$ cat src/rtl/mem_port_arbiter.sv
// Round-robin arbiter sharing one single-ported RAM between fetch (0), data (1)
// and debug loader (2); one transaction in flight, fixed read latency.
module mem_port_arbiter #(
  parameter int RD_LATENCY = 1,
  parameter int ADDR_W     = 32,
  parameter int DATA_W     = 32
) (
  input  logic              clk,
  input  logic              reset,
  input  logic              req0_i,
  input  logic              req1_i,
  input  logic              req2_i,
  input  logic              we0_i,
  input  logic              we1_i,
  input  logic              we2_i,
  input  logic [ADDR_W-1:0] addr0_i,
  input  logic [ADDR_W-1:0] addr1_i,
  input  logic [ADDR_W-1:0] addr2_i,
  input  logic [DATA_W-1:0] wdata0_i,
  input  logic [DATA_W-1:0] wdata1_i,
  input  logic [DATA_W-1:0] wdata2_i,
  output logic              ack0_o,
  output logic              ack1_o,
  output logic              ack2_o,
  output logic [DATA_W-1:0] rdata_o,
  output logic              we_o,
  output logic [ADDR_W-1:0] addr_o,
  output logic [DATA_W-1:0] data_o,
  input  logic [DATA_W-1:0] data_i,
  output logic [1:0]        grant_o,
  output logic              busy_o
);

  typedef enum logic [1:0] {IDLE, ACCESS, RESP} state_t;

  localparam logic [2:0] CNT_LAST = 3'(RD_LATENCY - 1);

  state_t            state;
  logic [1:0]        last;
  logic [2:0]        cnt;
  logic [2:0]        ack;
  logic [2:0]        req;
  logic              any_req;
  logic [1:0]        winner;
  logic [ADDR_W-1:0] sel_addr;
  logic [DATA_W-1:0] sel_wdata;
  logic              sel_we;

  assign req     = {req2_i, req1_i, req0_i};
  assign any_req = |req;

  // Search starts at the port after the last one served.
  always_comb begin
    winner = 2'd0;
    case (last)
      2'd0: begin
        if (req[1])      winner = 2'd1;
        else if (req[2]) winner = 2'd2;
        else             winner = 2'd0;
      end
      2'd1: begin
        if (req[2])      winner = 2'd2;
        else if (req[0]) winner = 2'd0;
        else             winner = 2'd1;
      end
      default: begin
        if (req[0])      winner = 2'd0;
        else if (req[1]) winner = 2'd1;
        else             winner = 2'd2;
      end
    endcase
  end

  always_comb begin
    sel_addr  = addr0_i;
    sel_wdata = wdata0_i;
    sel_we    = we0_i;
    case (winner)
      2'd1: begin
        sel_addr  = addr1_i;
        sel_wdata = wdata1_i;
        sel_we    = we1_i;
      end
      2'd2: begin
        sel_addr  = addr2_i;
        sel_wdata = wdata2_i;
        sel_we    = we2_i;
      end
      default: ;
    endcase
  end

  always_ff @(posedge clk or posedge reset) begin
    if (reset) begin
      state   <= IDLE;
      last    <= 2'd2;
      cnt     <= 3'd0;
      ack     <= 3'b000;
      grant_o <= 2'd3;
      addr_o  <= '0;
      data_o  <= '0;
      we_o    <= 1'b0;
      rdata_o <= '0;
    end else begin
      case (state)
        IDLE: begin
          ack <= 3'b000;
          if (any_req) begin
            grant_o <= winner;
            addr_o  <= sel_addr;
            data_o  <= sel_wdata;
            we_o    <= sel_we;
            cnt     <= 3'd0;
            state   <= ACCESS;
          end
        end
        ACCESS: begin
          // The registered we_o remembers whether this is a write.
          if (we_o) begin
            we_o  <= 1'b0;
            ack   <= 3'b001 << grant_o;
            state <= RESP;
          end else if (cnt == CNT_LAST) begin
            rdata_o <= data_i;
            ack     <= 3'b001 << grant_o;
            state   <= RESP;
          end else begin
            cnt <= cnt + 3'd1;
          end
        end
        RESP: begin
          ack     <= 3'b000;
          addr_o  <= '0;
          data_o  <= '0;
          last    <= grant_o;
          grant_o <= 2'd3;
          state   <= IDLE;
        end
        default: state <= IDLE;
      endcase
    end
  end

  assign ack0_o = ack[0];
  assign ack1_o = ack[1];
  assign ack2_o = ack[2];
  assign busy_o = (state != IDLE);

endmodule
$ cat config.mk
export PLATFORM = asap7
export DESIGN_NAME = mem_port_arbiter
export DESIGN_NICKNAME = d
export VERILOG_FILES = /design/src/rtl/mem_port_arbiter.sv
export SDC_FILE = /design/constraint.sdc
export NUM_CORES = 1
export LEC_CHECK = 0
export BUFFER_PORTS_ARGS = -buffer_cell BUFx3_ASAP7_75t_R
export CAP_MARGIN = 20
export CORE_ASPECT_RATIO = 0.7
export CORE_MARGIN = 1
export CORE_UTILIZATION = 30
export CORNER = BC
export DETAILED_ROUTE_END_ITERATION = 16
export GPL_ROUTABILITY_DRIVEN = 0
export PLACE_DENSITY = 0.56
export SETUP_SLACK_MARGIN = 15.0
export SLEW_MARGIN = 10
export SYNTH_ARGS = -nofsm -noshare
export SYNTH_HDL_FRONTEND = slang
export SYNTH_SLANG_ARGS = --single-unit
$ cat constraint.sdc
# times in ps, capacitances in fF
create_clock -name clk -period 380 [get_ports clk]
set_clock_uncertainty 5 [all_clocks]
set_input_delay 76 -clock clk [delete_from_list [all_inputs] [get_ports clk]]
set_output_delay 76 -clock clk [all_outputs]
set_load 3 [all_outputs]
* Yosys cells after proc, flatten, opt, wreduce, memory -nomap -nowiden
Cells that the tools add are included.
** Storage, ports and cells
- Register bits :: 109
- Bits of input ports :: 232
- Output and inout bits :: 103
- Logic and storage cells :: 65
** Operators by class
- Add/sub/neg operators :: 1
- Equality and inequality tests :: 9
- Shifts and indexed selects :: 1
- Muxes and demuxes :: 29
- Bitwise operators :: 1
- Reduce and logical (&&, ||, !) cells :: 15
** Operator list (number)
- $pmux W32 S2 :: 4
- $mux W32 :: 2
- $mux W2 :: 9
- $mux W3 :: 5
- $pmux W2 S2 :: 3
- $pmux W3 S2 :: 2
- $reduce_and A2 Y1 :: 4
- $reduce_bool A2 Y1 :: 4
- $eq A2 B1 Y1 const B :: 3
- $ne A2 B2 Y1 const B :: 3
- $eq A2 B2 Y1 const B :: 2
- $logic_not A2 Y1 :: 2
- $pmux W1 S2 :: 2
- $reduce_and A4 Y1 :: 1
- $add A3 B1 Y3 const B :: 1
- $logic_not A3 Y1 :: 1
- $ne A3 B3 Y1 const B :: 1
- $reduce_and A3 Y1 :: 1
- $reduce_or A3 Y1 :: 1
- $shl A1 B2 Y3 const A :: 1
- $mux W1 :: 2
- $reduce_or A2 Y1 :: 1
- $not A1 Y1 :: 1

* Logic depth before layout (Yosys ltp)
- Depth in word-level cells :: 7
- Depth in mapped cells :: 7
- Depth with buffers taken out :: 6

* Worst setup path after synthesis
Ideal clock, no wire load.
- Kind :: input-to-reg
- Start point :: input port req2_i
- End point :: register addr_o[10]
- Library setup time :: 14.9 ps
- Data arrival time :: 184.7 ps
- Data required time :: 360.1 ps
- Slack :: 175.4 ps
- Cell stages on the path :: 6
- Buffers on the path :: 2
- Cell sequence :: OR3x1 AND3x2 BUFx4f BUFx6f AND2x2 AO221x1
** On the way
- Longest elaborated chain between the ends :: 7
- Elaborated cells between the ends (all ways) :: 12
- Classes of those cells :: 3 x eq/ne; 7 x mux; 2 x reduce/logical
** Ends and longest elaborated chain
- start, declared :: line 12 : input logic req2_i,
- $mux W2 :: line 58 : else if (req[2]) winner = 2'd2;
- $mux W2 :: line 57 : if (req[1]) winner = 2'd1;
- $pmux W2 S2 :: line 55 : case (last)
- $eq A2 B2 Y1 / $eq A2 B1 Y1 (equally long branches) :: line 78 : case (winner)
- $pmux W32 S2 :: line 78
- $mux W32 :: line 108 : if (any_req) begin
- $pmux W32 S2 :: line 105 : case (state)
- end signal, assigned :: line 110 : addr_o <= sel_addr;
- end, declared :: line 27 : output logic [ADDR_W-1:0] addr_o,
Several ways; a longest one is shown, not always the timed one. The select of a mux whose other input is x is not followed.
A chain may end at the register's enable or synchronous reset.

* Worst setup path after layout
- Start point :: register state[0]
- End point :: register addr_o[26]
** On the way
- Longest elaborated chain between the ends :: 3
- Elaborated cells between the ends (all ways) :: 6
- Classes of those cells :: 2 x eq/ne; 1 x mux; 3 x reduce/logical
** Ends and longest elaborated chain
- start, declared :: line 38 : state_t state;
- start signal, assigned :: line 95 : state <= IDLE;
- start signal, assigned :: line 114 : state <= ACCESS;
- start signal, assigned :: line 122 : state <= RESP;
- $eq A2 B2 Y1 / $logic_not A2 Y1 (equally long branches) :: line 105
- $reduce_bool A2 Y1 (no line) / $ne A2 B2 Y1 (equally long branches)
- $reduce_and A2 Y1 (no line)
Several ways; a longest one is shown, not always the timed one.

==> flow_summary.yaml <==
logic_synthesis:
  netlist_top_cells_count: "INVx1, DFFASRHQNx1, NOR2x1"
  synth.area.top_cells: "DFFASRHQNx1, AO221x1, AO22x1"
  netlist_area_sq_um: 91.08
  synth_top_flop_cell: "DFFASRHQNx1"
  synth_top_area_share: 0.4537
  syn_area_per_cell_sq_um: 0.1414
  synth_most_common_cell: "INVx1"
  synth_top_cell_by_area: "DFFASRHQNx1"
  postSynthCellCount: 644
  synth.yosys.seq_area_share: 0.4537
  async_flop_share: 1.000
  ys_seq_elements: 109
  synth_cell_types: 27
  ys_warn_count: 1
global_route:
  grt_use_m2: 0.1923
  m4_usage: 0.05583
  use_m3: 0.1362
  grt_pass1_vias: 6952
  grt_start_max_net_pins: 67
  grt_pass1_wl_um: 4016
  top_usage_layer: "M2"
  overflow: 0
  grt_usage: 0.08453
worst_setup_path:
  rrSetupSlack_ps: 128
  cp-end-kind: "flip-flop"
  crit_fanout: 26
  cp-start-kind: "flip-flop"
  r2r-start: "state[0]"
  required_ps: 413
  max_stage_delay_ps: 76
  cp_slowest_cell: "DFFASRHQNx1"
  criticalPathCategory: "flip-flop to flip-flop"
  cp.arrival_ps: 285
  reg2reg_to: "addr_o[26]"
  path_buf_inv: 1
  rr_worst_depth: 4
  path_cells: "OA31x2 -> BUFx6f -> NOR2x1 -> AO221x1"
  cp_top_family: "compound AO/OA/AOI/OAI gates"
die:
  coreArea_sq_um: 297.5
  fp.dieH_um: 16.58
  initial_core_util: 0.3061
  die_area_sq_um: 378.4
  rows: 53
  io_pins: 335
  die_x_um: 22.83
clocking:
  cts.sinks: 109
  htreeDepth: 3
  clk_latency_ps: 53
  clk_pin_slew_ps: 26
  numCtsBuffers: 9
  cts_tree: "done"
  postCtsSetupBuffers: 0
  cts-root-buf: "BUFx4"
  hold_buffers: 0
  clock_path_buffers: 2
  cts_resized: 0
sta:
  hold_violations: 0
  slew_viol_final: 0
  period_share: 0.6619
  finalSetupViolCount: 0
  slew_headroom: 0.4939
  rsz0062_at_grt: "no"
  fin_crit_ps: 251.5
  fmax_ghz: 3.976
  tightest_slew_ps: 162.0
  finalSetupTns_ps: 0
routing:
  drc_errors: 0
  vias: 7614
  ant_nets: 0
  drt-initial-drc-count: 207
  via_per_inst: 6.502
  m4WireLength_um: 361
  drtPass1Iterations: 4
  routed_wirelength_um: 2679
  drt-m2-wl_um: 1074
  wl_m3_um: 1049
  wl_per_cell_um: 2.288
power_and_ir_drop:
  switchingPower_uw: 1113
  cellPowerDensity_mw_per_mm2: 21310
  internal_power_uw: 1596
  vdd_drop_max_v: 0.005607
  pwr-share-seq: 0.317
  combPwrFrac: 0.583
  p_leak_uw: 0.06212
  pwr-share-clk: 0.100
  power.share.switching: 0.4108
finish:
  fin_area_sq_um: 127.2
  nNetsFinal: 1292
  syn_to_final_growth_pct: 39.60
  n_antenna_cell: 0
  final_layout_size_suffix_gt1_frac: 0.4469
outcome:
  status: "complete, no violations"
worst_hold_path:
  hp-start: "data_i[3]"
  min_path_type: "input pin to flip-flop"
  min_to: "rdata_o[3]"
  worstHoldPathCells: 2
place:
  dpl_cell_area_sq_um: 125.1
  portBuffers: 334
  dp_hpwl_um: 2065
flow_run:
  drv_cap: 0
[power groups by stage]
| stage | Combinational (uW) | Sequential [uW] | Clock, uW |
|---|---|---|---|
| 2_1_floorplan | 1210 | 839 | 0 |
| 3_3_place_gp | 1590 | 872 | 0 |
| 3_5_place_dp | 1590 | 869 | 0 |
| 4_1_cts | 1590 | 859 | 280 |
| 5_1_grt | 1660 | 871 | 291 |
| 6_report | 1580 | 858 | 272 |
[final cells by class]
class | instances | area [sq um]
Tie cell | 109 | 4.768
Fill cell | 1535 | 170.4
Tap cell | 106 | 3.091
Sequential cell | 109 | 41.32
Clock buffer | 12 | 1.618
Multi-Input combinational cell | 371 | 40.26
Clock inverter | 4 | 0.3937
Timing Repair Buffer | 349 | 30.82
Inverter | 111 | 4.884
[registers in the layout, indices dropped and copies added, names as in the netlist]
signal / count
data_o: 32
grant_o: 2
we_o: 1
ack: 3
addr_o: 32
state: 2
last: 2
rdata_o: 32
cnt: 3
[worst max-delay path by stage]
stage / start / endpoint / slack, ps / cells past startpoint
floorplan: reset / grant_o[0] / 153 / 1
global placement: req2_i / data_o[25] / 114 / 6
detailed placement: req2_i / data_o[22] / 112 / 6
CTS: state[0] / data_o[4] / 128 / 4
global route: state[0] / data_o[4] / 118 / 4
finish: state[0] / addr_o[26] / 128 / 4
[metrics by stage]
stage	setup WS, ps	power [uW]	util	cells	hold WS [ps]
floorplan	153.3	2047	-	752	41.78
global placement	114.2	2459	0.4206	1155	42.54
detailed placement	111.6	2462	0.4206	1155	42.73
CTS	127.9	2733	0.4274	1171	26.17
global route	117.6	2820	0.4274	1171	24.09
finish	128.5	2710	0.4274	1171	28.88
[placed cells by master (no fill, tap or decap)]
cell type / n
OA31x2: 1
OAI21x1: 2
INVx1: 109
OR3x1: 2
BUFx12: 3
INVx4: 1
BUFx3: 344
AO22x1: 65
DFFASRHQNx1: 109
AO221x1: 65
OA21x2: 37
AND2x2: 65
AND3x2: 1
OAI22x1: 1
OR4x2: 1
BUFx6f: 5
INVx2: 2
NOR2x1: 71
OA22x2: 2
TIEHIx1: 109
NAND2x1: 39
NAND3x1: 2
INVx5: 3
OR2x2: 2
AO32x1: 2
AO21x1: 7
AND4x1: 1
AND3x1: 5
BUFx4: 9
[routing by layer]
metal | vias to the layer above | part of all wire
M1 | 2893 | -
M2 | 3985 | 0.40
M5 | 2 | 0.072
M6 | 0 | 0.00075
M4 | 205 | 0.13
M3 | 529 | 0.39
M7 | - | 0
[cell families (layout without fill, tap and decap cells)]
family          after synthesis  after routing  share of synthesized area
compound gates              182            182                     0.2582
simple gates                189            189                     0.1836
other cells                   1            109                  0.0004802
buf+inv                     163            476                     0.1040
flops                       109            109                     0.4537
Power figures use the tool's default switching activity.
